<file path="src/rtl/rab_pkg.sv">
// Shared types for the RAB write-port response block: FSM states and AXI response codes.
package rab_pkg;

  typedef enum logic [2:0] {
    IDLE   = 3'd0,
    FWD_AW = 3'd1,
    FWD_W  = 3'd2,
    DROP_W = 3'd3,
    DROP_B = 3'd4
  } state_e;

  localparam logic [1:0] RESP_OKAY   = 2'b00;
  localparam logic [1:0] RESP_SLVERR = 2'b10;
  localparam logic [1:0] RESP_DECERR = 2'b11;

  // A miss means no entry matched at all (SLVERR); otherwise the hit was disallowed (DECERR).
  function automatic logic [1:0] drop_resp(input logic miss);
    return miss ? RESP_SLVERR : RESP_DECERR;
  endfunction

endpackage

</file>
<file path="src/rtl/rab_wr_port_resp_if.sv">
// Bundle of lookup-decision, master AW/W, slave W/B and status signals for one RAB write port.
interface rab_wr_port_resp_if #(
  parameter int AXI_ADDR_WIDTH = 40,
  parameter int AXI_ID_WIDTH   = 8
);

  logic                      accept_i;
  logic                      drop_i;
  logic                      miss_i;
  logic [AXI_ADDR_WIDTH-1:0] out_addr_i;
  logic                      coherent_i;
  logic [AXI_ID_WIDTH-1:0]   aw_id_i;
  logic [7:0]                aw_len_i;

  logic                      m_aw_valid_o;
  logic                      m_aw_ready_i;
  logic [AXI_ADDR_WIDTH-1:0] m_aw_addr_o;
  logic [AXI_ID_WIDTH-1:0]   m_aw_id_o;
  logic [7:0]                m_aw_len_o;
  logic                      m_aw_coherent_o;

  logic                      s_w_valid_i;
  logic                      s_w_last_i;
  logic                      s_w_ready_o;
  logic                      m_w_valid_o;
  logic                      m_w_ready_i;

  logic                      s_b_valid_o;
  logic                      s_b_ready_i;
  logic [AXI_ID_WIDTH-1:0]   s_b_id_o;
  logic [1:0]                s_b_resp_o;

  logic                      sent_o;
  logic                      wlen_err_o;

  // Port-response block side.
  modport slave (
    input  accept_i, drop_i, miss_i, out_addr_i, coherent_i, aw_id_i, aw_len_i,
    input  m_aw_ready_i, s_w_valid_i, s_w_last_i, m_w_ready_i, s_b_ready_i,
    output m_aw_valid_o, m_aw_addr_o, m_aw_id_o, m_aw_len_o, m_aw_coherent_o,
    output s_w_ready_o, m_w_valid_o, s_b_valid_o, s_b_id_o, s_b_resp_o,
    output sent_o, wlen_err_o
  );

  // Lookup controller / AXI environment side.
  modport master (
    output accept_i, drop_i, miss_i, out_addr_i, coherent_i, aw_id_i, aw_len_i,
    output m_aw_ready_i, s_w_valid_i, s_w_last_i, m_w_ready_i, s_b_ready_i,
    input  m_aw_valid_o, m_aw_addr_o, m_aw_id_o, m_aw_len_o, m_aw_coherent_o,
    input  s_w_ready_o, m_w_valid_o, s_b_valid_o, s_b_id_o, s_b_resp_o,
    input  sent_o, wlen_err_o
  );

endinterface

</file>
<file path="src/rtl/rab_wr_port_resp.sv">
// Per-write-port consumer of RAB lookup decisions: forwards accepted AW/W bursts or sinks dropped ones with an error B.
// Optional beat-count checking is enabled with the RAB_WLAST_CHECK_EN macro.
//
// state  | meaning
// IDLE   | waiting for accept_i / drop_i from the lookup controller
// FWD_AW | presenting translated AW on the master side
// FWD_W  | passing W beats slave -> master until WLAST
// DROP_W | sinking W beats of a rejected burst until WLAST
// DROP_B | returning the error B response to the slave side
module rab_wr_port_resp
  import rab_pkg::*;
#(
  parameter int AXI_ADDR_WIDTH = 40,
  parameter int AXI_ID_WIDTH   = 8
) (
  input logic             Clk_CI,
  input logic             Rst_RI,
  rab_wr_port_resp_if.slave bus
);

  state_e                    state_q, state_d;
  logic [AXI_ADDR_WIDTH-1:0] addr_q;
  logic [AXI_ID_WIDTH-1:0]   id_q;
  logic [7:0]                len_q;
  logic                      coherent_q;
  logic [1:0]                resp_q;
  logic                      sent_q, sent_d;

  logic capture_accept, capture_drop, w_beat;
  logic aw_valid, w_ready, w_valid, b_valid;

  always_comb begin
    state_d        = state_q;
    sent_d         = 1'b0;
    capture_accept = 1'b0;
    capture_drop   = 1'b0;
    w_beat         = 1'b0;
    aw_valid       = 1'b0;
    w_ready        = 1'b0;
    w_valid        = 1'b0;
    b_valid        = 1'b0;
    case (state_q)
      IDLE: begin
        if (bus.accept_i) begin
          capture_accept = 1'b1;
          state_d        = FWD_AW;
        end else if (bus.drop_i) begin
          capture_drop = 1'b1;
          state_d      = DROP_W;
        end
      end
      FWD_AW: begin
        aw_valid = 1'b1;
        if (bus.m_aw_ready_i) state_d = FWD_W;
      end
      FWD_W: begin
        w_valid = bus.s_w_valid_i;
        w_ready = bus.m_w_ready_i;
        w_beat  = bus.s_w_valid_i & bus.m_w_ready_i;
        if (w_beat && bus.s_w_last_i) begin
          state_d = IDLE;
          sent_d  = 1'b1;
        end
      end
      DROP_W: begin
        w_ready = 1'b1;
        w_beat  = bus.s_w_valid_i;
        if (w_beat && bus.s_w_last_i) state_d = DROP_B;
      end
      DROP_B: begin
        b_valid = 1'b1;
        if (bus.s_b_ready_i) begin
          state_d = IDLE;
          sent_d  = 1'b1;
        end
      end
      default: state_d = IDLE;
    endcase
  end

`ifdef RAB_WLAST_CHECK_EN
  logic [8:0] beat_cnt_q;
  logic       wlen_err_q;
  logic       beat_mismatch;

  // Remaining beats after the current one; WLAST must coincide with zero.
  assign beat_mismatch = w_beat & (bus.s_w_last_i ? (beat_cnt_q != 9'd0) : (beat_cnt_q == 9'd0));

  always_ff @(posedge Clk_CI) begin
    if (Rst_RI) begin
      beat_cnt_q <= 9'd0;
      wlen_err_q <= 1'b0;
    end else begin
      if (capture_accept || capture_drop) begin
        beat_cnt_q <= {1'b0, bus.aw_len_i};
      end else if (w_beat && beat_cnt_q != 9'd0) begin
        beat_cnt_q <= beat_cnt_q - 9'd1;
      end
      if (beat_mismatch) wlen_err_q <= 1'b1;
    end
  end

  assign bus.wlen_err_o = wlen_err_q;
`else
  assign bus.wlen_err_o = 1'b0;
`endif

  always_ff @(posedge Clk_CI) begin
    if (Rst_RI) begin
      state_q    <= IDLE;
      sent_q     <= 1'b0;
      addr_q     <= '0;
      id_q       <= '0;
      len_q      <= '0;
      coherent_q <= 1'b0;
      resp_q     <= RESP_OKAY;
    end else begin
      state_q <= state_d;
      sent_q  <= sent_d;
      if (capture_accept) begin
        addr_q     <= bus.out_addr_i;
        id_q       <= bus.aw_id_i;
        len_q      <= bus.aw_len_i;
        coherent_q <= bus.coherent_i;
      end else if (capture_drop) begin
        id_q   <= bus.aw_id_i;
        len_q  <= bus.aw_len_i;
        resp_q <= drop_resp(bus.miss_i);
      end
`ifdef RAB_WLAST_CHECK_EN
      if (state_q == DROP_W && beat_mismatch) resp_q <= RESP_SLVERR;
`endif
    end
  end

  assign bus.m_aw_valid_o    = aw_valid;
  assign bus.m_aw_addr_o     = addr_q;
  assign bus.m_aw_id_o       = id_q;
  assign bus.m_aw_len_o      = len_q;
  assign bus.m_aw_coherent_o = coherent_q;
  assign bus.s_w_ready_o     = w_ready;
  assign bus.m_w_valid_o     = w_valid;
  assign bus.s_b_valid_o     = b_valid;
  assign bus.s_b_id_o        = id_q;
  assign bus.s_b_resp_o      = resp_q;
  assign bus.sent_o          = sent_q;

  // The lookup controller must issue one decision at a time, and only when this port is idle.
  a_single_decision : assert property (@(posedge Clk_CI) disable iff (Rst_RI)
    !(bus.accept_i && bus.drop_i));
  a_decision_in_idle : assert property (@(posedge Clk_CI) disable iff (Rst_RI)
    (bus.accept_i || bus.drop_i) |-> (state_q == IDLE));

endmodule
</file>
<file path="src/flat_wrapper.sv">
// flat-port wrapper written by rule: the top's interface ports become plain ports
module rab_wr_port_resp_flat import rab_pkg::*;
#(
  parameter int AXI_ADDR_WIDTH = 40,
  parameter int AXI_ID_WIDTH   = 8
)
  (Clk_CI, Rst_RI, bus_accept_i, bus_drop_i, bus_miss_i, bus_out_addr_i, bus_coherent_i, bus_aw_id_i, bus_aw_len_i, bus_m_aw_ready_i, bus_s_w_valid_i, bus_s_w_last_i, bus_m_w_ready_i, bus_s_b_ready_i, bus_m_aw_valid_o, bus_m_aw_addr_o, bus_m_aw_id_o, bus_m_aw_len_o, bus_m_aw_coherent_o, bus_s_w_ready_o, bus_m_w_valid_o, bus_s_b_valid_o, bus_s_b_id_o, bus_s_b_resp_o, bus_sent_o, bus_wlen_err_o);
  rab_wr_port_resp_if #(.AXI_ADDR_WIDTH(AXI_ADDR_WIDTH), .AXI_ID_WIDTH(AXI_ID_WIDTH)) bus_i ();
  input logic Clk_CI;
  input logic Rst_RI;
  input wire logic [$bits(bus_i.accept_i)-1:0] bus_accept_i;
  input wire logic [$bits(bus_i.drop_i)-1:0] bus_drop_i;
  input wire logic [$bits(bus_i.miss_i)-1:0] bus_miss_i;
  input wire logic [$bits(bus_i.out_addr_i)-1:0] bus_out_addr_i;
  input wire logic [$bits(bus_i.coherent_i)-1:0] bus_coherent_i;
  input wire logic [$bits(bus_i.aw_id_i)-1:0] bus_aw_id_i;
  input wire logic [$bits(bus_i.aw_len_i)-1:0] bus_aw_len_i;
  input wire logic [$bits(bus_i.m_aw_ready_i)-1:0] bus_m_aw_ready_i;
  input wire logic [$bits(bus_i.s_w_valid_i)-1:0] bus_s_w_valid_i;
  input wire logic [$bits(bus_i.s_w_last_i)-1:0] bus_s_w_last_i;
  input wire logic [$bits(bus_i.m_w_ready_i)-1:0] bus_m_w_ready_i;
  input wire logic [$bits(bus_i.s_b_ready_i)-1:0] bus_s_b_ready_i;
  output wire logic [$bits(bus_i.m_aw_valid_o)-1:0] bus_m_aw_valid_o;
  output wire logic [$bits(bus_i.m_aw_addr_o)-1:0] bus_m_aw_addr_o;
  output wire logic [$bits(bus_i.m_aw_id_o)-1:0] bus_m_aw_id_o;
  output wire logic [$bits(bus_i.m_aw_len_o)-1:0] bus_m_aw_len_o;
  output wire logic [$bits(bus_i.m_aw_coherent_o)-1:0] bus_m_aw_coherent_o;
  output wire logic [$bits(bus_i.s_w_ready_o)-1:0] bus_s_w_ready_o;
  output wire logic [$bits(bus_i.m_w_valid_o)-1:0] bus_m_w_valid_o;
  output wire logic [$bits(bus_i.s_b_valid_o)-1:0] bus_s_b_valid_o;
  output wire logic [$bits(bus_i.s_b_id_o)-1:0] bus_s_b_id_o;
  output wire logic [$bits(bus_i.s_b_resp_o)-1:0] bus_s_b_resp_o;
  output wire logic [$bits(bus_i.sent_o)-1:0] bus_sent_o;
  output wire logic [$bits(bus_i.wlen_err_o)-1:0] bus_wlen_err_o;
  assign bus_i.accept_i = bus_accept_i;
  assign bus_i.drop_i = bus_drop_i;
  assign bus_i.miss_i = bus_miss_i;
  assign bus_i.out_addr_i = bus_out_addr_i;
  assign bus_i.coherent_i = bus_coherent_i;
  assign bus_i.aw_id_i = bus_aw_id_i;
  assign bus_i.aw_len_i = bus_aw_len_i;
  assign bus_i.m_aw_ready_i = bus_m_aw_ready_i;
  assign bus_i.s_w_valid_i = bus_s_w_valid_i;
  assign bus_i.s_w_last_i = bus_s_w_last_i;
  assign bus_i.m_w_ready_i = bus_m_w_ready_i;
  assign bus_i.s_b_ready_i = bus_s_b_ready_i;
  assign bus_m_aw_valid_o = bus_i.m_aw_valid_o;
  assign bus_m_aw_addr_o = bus_i.m_aw_addr_o;
  assign bus_m_aw_id_o = bus_i.m_aw_id_o;
  assign bus_m_aw_len_o = bus_i.m_aw_len_o;
  assign bus_m_aw_coherent_o = bus_i.m_aw_coherent_o;
  assign bus_s_w_ready_o = bus_i.s_w_ready_o;
  assign bus_m_w_valid_o = bus_i.m_w_valid_o;
  assign bus_s_b_valid_o = bus_i.s_b_valid_o;
  assign bus_s_b_id_o = bus_i.s_b_id_o;
  assign bus_s_b_resp_o = bus_i.s_b_resp_o;
  assign bus_sent_o = bus_i.sent_o;
  assign bus_wlen_err_o = bus_i.wlen_err_o;
  rab_wr_port_resp #(.AXI_ADDR_WIDTH(AXI_ADDR_WIDTH), .AXI_ID_WIDTH(AXI_ID_WIDTH)) u_core (.Clk_CI(Clk_CI), .Rst_RI(Rst_RI), .bus(bus_i));
endmodule
</file>
<file path="config.mk">
export PLATFORM = asap7
export DESIGN_NAME = rab_wr_port_resp_flat
export DESIGN_NICKNAME = d
export VERILOG_FILES = /design/src/rtl/rab_pkg.sv /design/src/rtl/rab_wr_port_resp_if.sv /design/src/rtl/rab_wr_port_resp.sv /design/src/flat_wrapper.sv
export SDC_FILE = /design/constraint.sdc
export NUM_CORES = 1
export LEC_CHECK = 0
export ABC_AREA = 1
export BUFFER_PORTS_ARGS = -buffer_cell BUFx2_ASAP7_75t_R
export CORE_MARGIN = 0.75
export CORE_UTILIZATION = 30
export CORNER = TC
export CTS_CLUSTER_DIAMETER = 50
export DETAILED_ROUTE_END_ITERATION = 10
export SLEW_MARGIN = 25
export SYNTH_ARGS = -nofsm -noshare
export SYNTH_HDL_FRONTEND = slang
export SYNTH_SLANG_ARGS = --single-unit
</file>
<file path="constraint.sdc">
# times in ps, capacitances in fF
create_clock -name Clk_CI -period 350 [get_ports Clk_CI]
set_clock_uncertainty 20 [all_clocks]
set_input_delay 17.5 -clock Clk_CI [delete_from_list [all_inputs] [get_ports Clk_CI]]
set_output_delay 17.5 -clock Clk_CI [all_outputs]
set_load 2 [all_outputs]
</file>
<file path="asap7_excerpts/config.mk">
# Excerpt of asap7/config.mk
# A value set with ?= is a default, which the design's own settings replace.
export DONT_USE_CELLS          = *x1p*_ASAP7* *xp*_ASAP7*
export DONT_USE_CELLS          += SDF* ICG*
export MIN_ROUTING_LAYER       ?= M2
export MIN_CLK_ROUTING_LAYER   ?= M4
export MAX_ROUTING_LAYER       ?= M7
</file>
<file path="asap7_excerpts/tech.lef">
# Excerpt of asap7/lef/asap7_tech_1x_201209.lef
LAYER M1
  TYPE ROUTING ;
  DIRECTION VERTICAL ;
  PITCH 0.036 ;
  WIDTH 0.018 ;
END M1
LAYER M2
  TYPE ROUTING ;
  DIRECTION HORIZONTAL ;
  WIDTH 0.018 ;
  PITCH 0.045 0.036 ;
END M2
LAYER M3
  TYPE ROUTING ;
  DIRECTION VERTICAL ;
  PITCH 0.036 ;
  WIDTH 0.018 ;
END M3
LAYER M4
  TYPE ROUTING ;
  DIRECTION HORIZONTAL ;
  PITCH 0.048 ;
  WIDTH 0.024 ;
END M4
LAYER M5
  TYPE ROUTING ;
  DIRECTION VERTICAL ;
  PITCH 0.048 ;
  WIDTH 0.024 ;
END M5
LAYER M6
  TYPE ROUTING ;
  DIRECTION HORIZONTAL ;
  PITCH 0.064 ;
  WIDTH 0.032 ;
END M6
LAYER M7
  TYPE ROUTING ;
  DIRECTION VERTICAL ;
  PITCH 0.064 ;
  WIDTH 0.032 ;
  TYPE ROUTING ;
  DIRECTION VERTICAL ;
END M7
# Excerpt of asap7/lef/asap7sc7p5t_28_R_1x_220121a.lef
SITE asap7sc7p5t
  CLASS CORE ;
  SIZE 0.054 BY 0.270 ;
END asap7sc7p5t
</file>
<file path="asap7_excerpts/setRC.tcl">
# Excerpt of asap7/setRC.tcl
# kohm/um and fF/um, for estimates until the routed wires are extracted.
set_layer_rc -layer M2 -resistance 4.62311E-02 -capacitance 1.84542E-01
set_layer_rc -layer M3 -resistance 3.63251E-02 -capacitance 1.53955E-01
set_layer_rc -layer M4 -resistance 2.03083E-02 -capacitance 1.89434E-01
set_layer_rc -layer M5 -resistance 1.93005E-02 -capacitance 1.71593E-01
set_layer_rc -layer M6 -resistance 1.18619E-02 -capacitance 1.76146E-01
set_layer_rc -layer M7 -resistance 1.25311E-02 -capacitance 1.47030E-01
set_wire_rc -signal -resistance 3.23151E-02 -capacitance 1.73323E-01
set_wire_rc -clock -resistance 5.13971E-02 -capacitance 1.44549E-01
</file>
<file path="asap7_excerpts/cells.lib">
/* Excerpt of the cell library that the flow read, with its values unchanged. It holds, for a
   selection of cell families, the type with the most total area after synthesis of the first run.
   It also covers part of the worst setup path after synthesis of the first run. Some of that path's
   arcs have their delay table, with only the index points near the path's slews and loads. All
   files have the units and conditions of the first. Other cells, attributes and tables are omitted.
   */
/* asap7/lib/NLDM/asap7sc7p5t_AO_RVT_TT_nldm_211120.lib.gz */
library (asap7sc7p5t_AO_RVT_TT_nldm_211120) {
  delay_model : table_lookup;
  capacitive_load_unit (1,ff);
  leakage_power_unit : "1pW";
  time_unit : "1ps";
  voltage_unit : "1V";
  nom_temperature : 25;
  nom_voltage : 0.7;
  operating_conditions (PVT_0P7V_25C) {
    process : 1;
    temperature : 25;
    voltage : 0.7;
  }
  cell (AOI21x1_ASAP7_75t_R) {
    area : 0.11664;
    leakage_power () {
      value : 126.959;
    }
    pin (Y) {
      direction : output;
      function : "(!A1 * !B) + (!A2 * !B)";
    }
    pin (A1) {
      direction : input;
      capacitance : 1.11252;
    }
    pin (A2) {
      direction : input;
      capacitance : 0.963289;
    }
    pin (B) {
      direction : input;
      capacitance : 1.13437;
    }
  }
}
/* asap7/lib/NLDM/asap7sc7p5t_INVBUF_RVT_TT_nldm_220122.lib.gz */
library (asap7sc7p5t_INVBUF_RVT_TT_nldm_211120) {
  lu_table_template (delay_template_7x7_x1) {
    variable_1 : input_net_transition;
    variable_2 : total_output_net_capacitance;
  }
  cell (BUFx3_ASAP7_75t_R) {
    area : 0.08748;
    pin (Y) {
      direction : output;
      function : "A";
      timing () {
        related_pin : "A";
        timing_sense : positive_unate;
        timing_type : combinational;
        cell_rise (delay_template_7x7_x1) {
          index_1 ("20, 40, 80");
          index_2 ("2.88, 5.76, 11.52, 23.04");
          values ( \
            "22.7706, 26.961, 34.7612, 50.1283", \
            "28.069, 32.3295, 40.228, 55.5787", \
            "35.2581, 39.5581, 47.4627, 62.842" \
          );
        }
      }
    }
    pin (A) {
      direction : input;
      capacitance : 0.62959;
    }
  }
  cell (BUFx6f_ASAP7_75t_R) {
    area : 0.1458;
    pin (Y) {
      direction : output;
      function : "A";
      timing () {
        related_pin : "A";
        timing_sense : positive_unate;
        timing_type : combinational;
        cell_fall (delay_template_7x7_x1) {
          index_1 ("20, 40, 80");
          index_2 ("2.88, 5.76, 11.52, 23.04");
          values ( \
            "21.2604, 23.4789, 27.2467, 33.9522", \
            "27.2737, 29.6023, 33.501, 40.2615", \
            "35.5785, 38.1133, 42.1747, 49.1103" \
          );
        }
      }
    }
    pin (A) {
      direction : input;
      capacitance : 1.20287;
    }
  }
  cell (INVx1_ASAP7_75t_R) {
    area : 0.04374;
    leakage_power () {
      value : 51.1588;
    }
    pin (Y) {
      direction : output;
      function : "!A";
      timing () {
        related_pin : "A";
        timing_sense : negative_unate;
        timing_type : combinational;
        cell_rise (delay_template_7x7_x1) {
          index_1 ("10, 20");
          index_2 ("2.88, 5.76");
          values ( \
            "17.3129, 28.738", \
            "21.1646, 32.4575" \
          );
        }
      }
    }
    pin (A) {
      direction : input;
      capacitance : 0.619928;
    }
  }
}
/* asap7/lib/NLDM/asap7sc7p5t_OA_RVT_TT_nldm_211120.lib.gz */
library (asap7sc7p5t_OA_RVT_TT_nldm_211120) {
  lu_table_template (delay_template_7x7_x1) {
    variable_1 : input_net_transition;
    variable_2 : total_output_net_capacitance;
  }
  cell (OA211x2_ASAP7_75t_R) {
    area : 0.11664;
    leakage_power () {
      value : 158.446;
    }
    pin (Y) {
      direction : output;
      function : "(A1 * B * C) + (A2 * B * C)";
    }
    pin (A1) {
      direction : input;
      capacitance : 0.488092;
    }
    pin (A2) {
      direction : input;
      capacitance : 0.516908;
    }
    pin (B) {
      direction : input;
      capacitance : 0.393812;
    }
    pin (C) {
      direction : input;
      capacitance : 0.404454;
    }
  }
  cell (OA21x2_ASAP7_75t_R) {
    area : 0.10206;
    pin (Y) {
      direction : output;
      function : "(A1 * B) + (A2 * B)";
      timing () {
        related_pin : "A2";
        timing_sense : positive_unate;
        timing_type : combinational;
        cell_rise (delay_template_7x7_x1) {
          index_1 ("20, 40, 80");
          index_2 ("1.44, 2.88");
          values ( \
            "25.0815, 28.7889", \
            "30.4579, 34.2161", \
            "37.5219, 41.3087" \
          );
        }
      }
    }
    pin (A1) {
      direction : input;
      capacitance : 0.554684;
    }
    pin (A2) {
      direction : input;
      capacitance : 0.584891;
    }
    pin (B) {
      direction : input;
      capacitance : 0.572654;
    }
  }
}
/* asap7/lib/NLDM/asap7sc7p5t_SEQ_RVT_TT_nldm_220123.lib */
library (asap7sc7p5t_SEQ_RVT_TT_nldm_220123) {
  lu_table_template (delay_template_7x7) {
    variable_1 : input_net_transition;
    variable_2 : total_output_net_capacitance;
  }
  cell (DFFHQNx1_ASAP7_75t_R) {
    area : 0.2916;
    leakage_power () {
      value : 229.737;
    }
    pin (QN) {
      direction : output;
      function : "IQN";
      timing () {
        related_pin : "CLK";
        timing_sense : non_unate;
        timing_type : rising_edge;
        cell_fall (delay_template_7x7) {
          index_1 ("5, 10, 20");
          index_2 ("0.72, 1.44");
          values ( \
            "45.3965, 50.6291", \
            "47.1353, 52.3665", \
            "50.4067, 55.6394" \
          );
        }
      }
    }
    pin (CLK) {
      direction : input;
      capacitance : 0.474736;
    }
    pin (D) {
      direction : input;
      capacitance : 0.558822;
    }
    ff (IQN,IQNN) {
      clocked_on : "CLK";
      next_state : "!D";
    }
  }
}
/* asap7/lib/NLDM/asap7sc7p5t_SIMPLE_RVT_TT_nldm_211120.lib.gz */
library (asap7sc7p5t_SIMPLE_RVT_TT_nldm_211120) {
  lu_table_template (delay_template_7x7_x1) {
    variable_1 : input_net_transition;
    variable_2 : total_output_net_capacitance;
  }
  cell (NAND2x2_ASAP7_75t_R) {
    area : 0.1458;
    pin (Y) {
      direction : output;
      function : "(!A) + (!B)";
      timing () {
        related_pin : "B";
        timing_sense : negative_unate;
        timing_type : combinational;
        cell_rise (delay_template_7x7_x1) {
          index_1 ("20, 40");
          index_2 ("2.88, 5.76, 11.52, 23.04");
          values ( \
            "16.9193, 22.8014, 34.3481, 57.3793", \
            "22.6464, 30.0821, 42.0118, 64.8345" \
          );
        }
      }
    }
    pin (A) {
      direction : input;
      capacitance : 1.92205;
    }
    pin (B) {
      direction : input;
      capacitance : 2.03952;
    }
  }
  cell (NOR2x2_ASAP7_75t_R) {
    area : 0.1458;
    pin (Y) {
      direction : output;
      function : "(!A * !B)";
      timing () {
        related_pin : "A";
        timing_sense : negative_unate;
        timing_type : combinational;
        cell_fall (delay_template_7x7_x1) {
          index_1 ("20, 40");
          index_2 ("1.44, 2.88, 5.76");
          values ( \
            "13.5865, 16.426, 21.2654", \
            "18.053, 21.9103, 27.9938" \
          );
        }
      }
    }
    pin (A) {
      direction : input;
      capacitance : 1.93079;
    }
    pin (B) {
      direction : input;
      capacitance : 2.05083;
    }
  }
  cell (OR3x1_ASAP7_75t_R) {
    area : 0.08748;
    leakage_power () {
      value : 98.7865;
    }
    pin (Y) {
      direction : output;
      function : "(A) + (B) + (C)";
    }
    pin (A) {
      direction : input;
      capacitance : 0.591509;
    }
    pin (B) {
      direction : input;
      capacitance : 0.553062;
    }
    pin (C) {
      direction : input;
      capacitance : 0.553348;
    }
  }
}
</file>
# After elaboration in Yosys (flattened, before gate mapping)
# Cells that the tools add are included.
# Widths: inputs -> output; s select.
# op_classes
n_eq_ne	9
bitwise_logic	2
n_mux	24
reduce_logical	6
# ops
op	n
$mux 8	4
$mux 3	6
$pmux 3 s5	1
$mux 1	11
$eq 3x2->1 const B	2
$reduce_and 5->1	1
$ne 2x1->1 const B	2
$ne 2x2->1 const B	2
$pmux 1 s2	2
$eq 3x1->1 const B	1
$eq 3x3->1 const B	1
$logic_not 3->1	1
$ne 3x3->1 const B	1
$logic_and 1x1->1	2
$reduce_and 2->1	1
$reduce_bool 2->1	1
$and 1x1->1	1
$not 1->1	1
# totals
word_cells	48
input_bits	67
out_inout_bits	73
ff_bits	63

# Depth between registers and ports, before layout
# Gate-level depths: netlist of the first run.
# depth
depth_word	5
depth_mapped	7
mapped_depth_nobuf	6

# Worst setup path before layout of the first run
# No wires, ideal clock.
# synth_path
path_kind	reg-to-reg
startpoint	register u_core.state_q[0]
endpoint	register u_core.id_q[5], in the netlist u_core.bus.m_aw_id_o[5]
period_less_slack_ps	235.1
path_stages_with_launch	7
arrival_time_ps	197.6
required_time_ps	312.4
setup_slack_ps	114.9
cell_sequence	DFFHQNx1 > BUFx6f > INVx1 > NOR2x2 > NAND2x2 > BUFx3 > OA21x2
# synth_between
elab_chain_len	3
elab_cells_between_ends	5
# synth_lines
element	line_no	rtl
start, declared	rab_wr_port_resp.sv:21	state_e state_q, state_d;
start signal, assigned	rab_wr_port_resp.sv:118	state_q <= state_d;
$logic_not 3->1 (*)	rab_wr_port_resp.sv:42	case (state_q)
$mux 1	rab_wr_port_resp.sv:42	
$mux 8 / $reduce_bool 2->1 (equally long branches)	n/a	
end signal, assigned	rab_wr_port_resp.sv:122	id_q <= bus.aw_id_i;
end signal, assigned	rab_wr_port_resp.sv:126	id_q <= bus.aw_id_i;
end, declared	rab_wr_port_resp.sv:23	logic [AXI_ID_WIDTH-1:0] id_q;
# Mark *: on every way between the ends. The rest lies on a longest branch, timed or not.
# A chain may end at the register's enable or synchronous reset.

# Worst setup path in the final report of the first run
# layout_path
startpoint	register u_core.state_q[2]
endpoint	output bus_m_aw_valid_o
# layout_between
elab_chain_len	2
# layout_lines
element	line_no	rtl
$eq 3x1->1	rab_wr_port_resp.sv:42	
$mux 1	rab_wr_port_resp.sv:42	
end, declared	flat_wrapper.sv:23	output wire logic [$bits(bus_i.m_aw_valid_o)-1:0] bus_m_aw_valid_o;
# No other way between the ends.

# The excerpt's cells in the synthesized netlist of the first run
# synth_cell_usage
cell	n	area_um2
DFFHQNx1	63	18.371
OA211x2	41	4.782
OR3x1	41	3.587
INVx1	69	3.018
AOI21x1	21	2.449
OA21x2	18	1.837
BUFx3	7	0.612
BUFx6f	4	0.583
NAND2x2	2	0.292
NOR2x2	1	0.146
other types (13)	56	5.103
total	323	40.780

# Worst setup path after synthesis of the first run, arc by arc
# No wires, ideal clock.
# synth_launch
path_kind	reg-to-reg
launch_clock_arrival_ps	0.0
# synth_arcs
cell	pins	edge_in_out	in_slew_ps	fanout	load_fF	cell_delay_ps	out_arrival_ps
DFFHQNx1	CLK to QN	rise to fall	0.0	1	1.20	47.2	47.2
BUFx6f	A to Y	fall to fall	22.9	10	9.05	26.5	73.7
INVx1	A to Y	fall to rise	15.2	3	4.13	24.2	97.9
NOR2x2	A to Y	rise to fall	38.9	2	2.63	21.0	118.9
NAND2x2	B to Y	fall to rise	21.2	6	5.92	23.6	142.4
BUFx3	A to Y	rise to rise	33.8	10	6.35	31.5	173.9
OA21x2	A2 to Y	rise to rise	23.2	1	0.56	23.7	197.6
# synth_path_end
arrival_time_ps	197.6
required_time_ps	312.4
setup_slack_ps	114.9

==> impl_metrics.tcl, run 1 <==
set metrics [dict create \
    cts_tree "done" \
    routed_wl_um 1040 \
    area_growth_pct 57.7 \
    finalWorstSetupSlack_ps 31.3 \
    maxCapViolations 0 \
    rr_startpoint "u_core.state_q[2]" \
    coreArea_um2 132 \
    critPathCaptureType "output pin" \
    worstSetupPathType "reg -> out" \
    die_h_um 13.2 \
    postRouteAntennaNets 0 \
    die_area_um2 173 \
    max_freq_ghz 3.14 \
    path_max_fanout 43 \
    reg2regPathDepth 9 \
    dpl.cell_count 519 \
    fillers 656 \
    rrSetupSlack_ps 43 \
    netlist_area_um2 40.8 \
    drive_gt1_share_pct 62.1 \
    cts.path.max_buffers 2 \
    synth-main-ff-cell "DFFHQNx1" \
    ys_warn_count 1 \
    outcome "complete, no violations" \
    p_per_area_nw_per_um2 12700 \
    post_drt_wl_per_cell_um 1.53 \
    postCtsHoldBufs 109 \
    drcViolationCount 0 \
    synth_nets 390 \
    finalHoldViolCount 0 \
    postSynthAreaPerCell_um2 0.126 \
    fin_cells 680 \
    hold_path.class "in -> reg" \
    p_total_uw 818 \
    period_needed_ps 319 \
    critPathRequiredTime_ps 313 \
    cts_buffers 9 \
    nets 658 \
    grt_pass1_wl_um 1620 \
    grt.overflow.total 0 \
    tightest_slew_ps 111 \
    slew_headroom_pct 65.3 \
    grt_max_degree 44 \
    rsz0062_at_grt "no" \
    final_area_um2 64.3 \
    hpwlAfterDp_um 651 \
    die_w_um 13.2 \
    seq_area_frac_synth_pct 45.0 \
    diodes 0 \
    multi_input_area_um2 16.5 \
    yosysUniqueCellTypes 23 \
    postPlaceCellArea_um2 51.1 \
    grt_pass1_vias 3631 \
    peakVddDrop_uv 3580 \
    min_period_over_period_pct 91.1 \
    pre_cts_ws_ps 69.0 \
    setup_violations 0 \
    tns_ps 0 \
    ys_async_sr_fraction_pct 0 \
    finalMaxSlewViolations 0 \
    final-seq-area_um2 18.4 \
    power.leakage_uw 0.0567 \
    clk_pin_slew_ps 22 \
    drt_iter0_markers 59 \
    htree_levels 3 \
    cts_resized 0 \
    drt-pass1-iter-count 4 \
    syn_inst 323 \
    pin_count 140 \
    root_buffer "BUFx4" \
    cts_setup_buffers 0 \
    start_kind "register" \
    cts.sinks 63 \
    cp_data_arrival_time_ps 281 \
    vias 3843 \
    crit_start "u_core.state_q[2]" \
    gp_congestion 0.530 \
    clk_latency_ps 61 \
    crit_end "bus_m_aw_valid_o" \
    row_count 42 \
    grt_usage_pct 7.11 \
    worst_r2r_endpoint "u_core.state_q[0]" \
    start_util_pct 31.0 \
    io_buffers 138 \
    via_per_inst 5.65 \
    ys_seq_elements 63 \
]
[worst min path at each step]
stage	endpoint	cells past startpoint	slack, ps	start
6_report	u_core.bus.s_b_resp_o[1]	3	0.9	Rst_RI
5_1_grt	u_core.bus.m_aw_addr_o[15]	4	0.2	bus_out_addr_i[15]
4_1_cts	u_core.bus.m_aw_addr_o[30]	3	-16	bus_out_addr_i[30]
3_5_place_dp	u_core.bus.s_b_resp_o[0]	2	12	bus_miss_i
3_3_place_gp	u_core.bus.s_b_resp_o[0]	2	11	bus_miss_i
2_1_floorplan	u_core.bus.s_b_resp_o[0]	1	-6	bus_miss_i
[report_power, final]
group / switching, uW / total [uW] / internal (uW)
clock network: 86.2 / 211 / 125
logic: 156 / 307 / 151
registers: 20.0 / 299 / 280
total: 262 / 818 / 555
[logic make-up after synthesis]
kind of cell,synth area share [%]
compound gates,23.4
buf+inv,14.4
flops,45.0
other cells,0.107
simple gates,17.0
[synthesized netlist by cell type (4+ instances only)]
library cell | count | area [um2]
OA211x2 | 41 | 4.78
OAI21x1 | 4 | 0.467
INVx1 | 69 | 3.02
BUFx3 | 7 | 0.612
DFFHQNx1 | 63 | 18.4
AOI21x1 | 21 | 2.45
NOR2x1 | 10 | 0.875
OA21x2 | 18 | 1.84
BUFx6f | 4 | 0.583
BUFx2 | 20 | 1.46
OR3x1 | 41 | 3.59
NAND2x1 | 8 | 0.700
[layout by cell type, fill, tap and decap left out, types with 4 or more instances in the layout]
cell | Yosys | routed
AOI21x1 | 21 | 21
BUFx2 | 20 | 283
BUFx3 | 7 | 5
BUFx4 | 1 | 9
DFFHQNx1 | 63 | 63
INVx1 | 69 | 69
NAND2x1 | 8 | 8
NOR2x1 | 10 | 10
OA211x2 | 41 | 41
OA21x2 | 18 | 18
OAI21x1 | 4 | 4
OR3x1 | 41 | 41
[final cells by class]
type / instances / share of cell area [%]
Clock inverter: 3 / 0.771
Clock buffer: 13 / 3.29
Multi-Input combinational cell: 157 / 25.6
Inverter: 69 / 4.69
Tap cell: 84 / 3.81
Timing Repair Buffer: 290 / 33.2
Tie cell: 1 / 0.0680
Sequential cell: 63 / 28.6
[sequential cells by signal, indices dropped and copies added, names as in the netlist]
signal,flops
u_core.bus.m_aw_len_o,8
u_core.state_q,3
u_core.bus.sent_o,1
u_core.bus.m_aw_coherent_o,1
u_core.bus.m_aw_id_o,8
u_core.bus.m_aw_addr_o,40
u_core.bus.s_b_resp_o,2
[critical path, cell delays in order (launching register included)]
cell,delay [ps]
DFFHQNx1,85
NAND2x2,38
BUFx6f,41
NOR2x1,25
BUFx2,28
[per-stage QoR]
step / utilization, % / hold WS, ps
finish: 48.9 / 0.873
global route: 48.9 / 0.211
CTS: 46.9 / -16.1
detailed placement: 38.8 / 11.6
global placement: 38.8 / 11.2
floorplan: - / -6.03
[metal layers]
metal | wire length, um | vias up | track usage (%)
M7 | 0 | - | 0
M6 | 0 | 0 | 0
M5 | 44 | 0 | 2.68
M4 | 112 | 62 | 3.58
M3 | 486 | 261 | 13.5
M2 | 396 | 1940 | 15.2
M1 | - | 1580 | -
Note: power is estimated with default switching activity, not from simulation.
==> run 2: changes to the inputs <==
--- a/config.mk
+++ b/config.mk
@@ -10,8 +10,8 @@
 export CORE_MARGIN = 0.75
 export CORE_UTILIZATION = 30
 export CORNER = TC
-export CTS_CLUSTER_DIAMETER = 50
 export DETAILED_ROUTE_END_ITERATION = 10
+export MAX_ROUTING_LAYER = M5
 export SLEW_MARGIN = 25
 export SYNTH_ARGS = -nofsm -noshare
 export SYNTH_HDL_FRONTEND = slang
==> impl_metrics.tcl, run 2 (synthesized netlist as in run 1, its figures left out) <==
set metrics [dict create \
    setup_violations 0 \
    dpl.cell_count 519 \
    worstHoldPathCells 3 \
    p_total_uw 786 \
    drive_gt1_share_pct 62.4 \
    grt_usage_pct 9.34 \
    post_drt_wl_per_cell_um 1.51 \
    drt_iter0_markers 75 \
    start_util_pct 31.0 \
    cts_tree "done" \
    busiest_layer "M2" \
    fin_cells 685 \
    slew_headroom_pct 66.6 \
    via_per_inst 5.61 \
    grt_pass1_vias 3606 \
    grt_pass1_wl_um 1620 \
    diodes 0 \
    cp_data_arrival_time_ps 282 \
    die_w_um 13.2 \
    start_kind "register" \
    htree_levels 3 \
    tightest_slew_ps 107 \
    m3_usage_pct 13.4 \
    peakVddDrop_uv 3530 \
    final_cell_mix "BUFx2 (290), INVx1 (69), DFFHQNx1 (63), OR3x1 (41), OA211x2 (41)" \
    drcViolationCount 0 \
    m2_usage_pct 15.0 \
    root_buffer "BUFx4" \
    max_freq_ghz 3.13 \
    cts.sinks 63 \
    postRouteAntennaNets 0 \
    grt.overflow.total 0 \
    cts.path.max_buffers 2 \
    hold_slack_ps 1.42 \
    io_buffers 138 \
    area_growth_pct 57.2 \
    grtUsagem4_pct 3.83 \
    cts_buffers 9 \
    row_count 42 \
    path_max_fanout 43 \
    clk_latency_ps 61 \
    critPathCaptureType "output pin" \
    rsz0062_at_grt "no" \
    p_per_area_nw_per_um2 12300 \
    finalHoldViolCount 0 \
    grt_max_degree 44 \
    drt-pass1-iter-count 4 \
    nets 664 \
    reg2regPathDepth 9 \
    period_needed_ps 319 \
    coreArea_um2 132 \
    min_period_over_period_pct 91.2 \
    clk_pin_slew_ps 20 \
    hold_path.class "in -> reg" \
    hpwlAfterDp_um 650 \
    routed_wl_um 1040 \
    finalMaxSlewViolations 0 \
    outcome "complete, no violations" \
    tns_ps 0 \
    critPathRequiredTime_ps 313 \
    die_area_um2 173 \
    layout_commonest_cell "BUFx2" \
    largest_reg_flops 40 \
    pin_count 140 \
    gp_congestion 0.563 \
    vias 3842 \
    die_h_um 13.2 \
    maxCapViolations 0 \
    worstSetupPathType "reg -> out" \
    power.leakage_uw 0.0563 \
]
[run 2: layer usage]
| layer | wire (um) | part of all wire [%] | vias to the layer above |
|---|---|---|---|
| M7 | 0 | 0 | - |
| M6 | 0 | 0 | 0 |
| M5 | 47 | 4.5 | 0 |
| M4 | 107 | 10 | 69 |
| M3 | 477 | 46 | 261 |
| M2 | 402 | 39 | 1921 |
| M1 | - | - | 1591 |
[run 2: per-stage QoR]
| step | instance area [um2] | util (%) | setup slack, ps |
|---|---|---|---|
| 6_report | 64.1 | 48.7 | 30.7 |
| 5_1_grt | 64.1 | 48.7 | 14.0 |
| 4_1_cts | 61.0 | 46.4 | 27.0 |
| 3_5_place_dp | 51.1 | 38.8 | 69.3 |
| 3_3_place_gp | 51.1 | 38.8 | 74.1 |
| 2_1_floorplan | 40.8 | - | 115 |
[run 2: repair_timing]
item / in CTS / in global routing
resized for setup: 0 / 0
hold endpoints to repair: 63 / 21
setup buffers: 0 / 0
hold buffers: 109 / 42
[run 2: final cells by class]
cell class                      instances  area [um2]
Fill cell                             656        67.6
Tie cell                                1      0.0437
Clock inverter                          1      0.0729
Sequential cell                        63        18.4
Inverter                               69        3.02
Tap cell                               84        2.45
Timing Repair Buffer                  296        21.8
Multi-Input combinational cell        157        16.5
Clock buffer                           14        1.87
[run 2: final timing paths]
path / slack, ps / start / to
max: 31 / u_core.state_q[2] / bus_m_aw_valid_o
min: 1 / Rst_RI / u_core.bus.sent_o
max reg2reg: 42 / u_core.state_q[2] / u_core.state_q[0]
min reg2reg: 56 / u_core.bus.m_aw_addr_o[8] / u_core.bus.m_aw_addr_o[8]
[run 2: worst max-delay path, stage by stage (launching register included)]
cell and delay (ps):
DFFHQNx1 84, NAND2x2 37, BUFx6f 43, NOR2x1 25, BUFx2 28
[run 2: power by group]
part / switching, uW / internal [uW] / total [uW] / leakage [uW]
Sequential: 20.0 / 280 / 300 / 0.0142
Clock: 77.2 / 101 / 178 / 0.00252
Combinational: 156 / 152 / 309 / 0.0396
Total: 254 / 533 / 786 / 0.0563
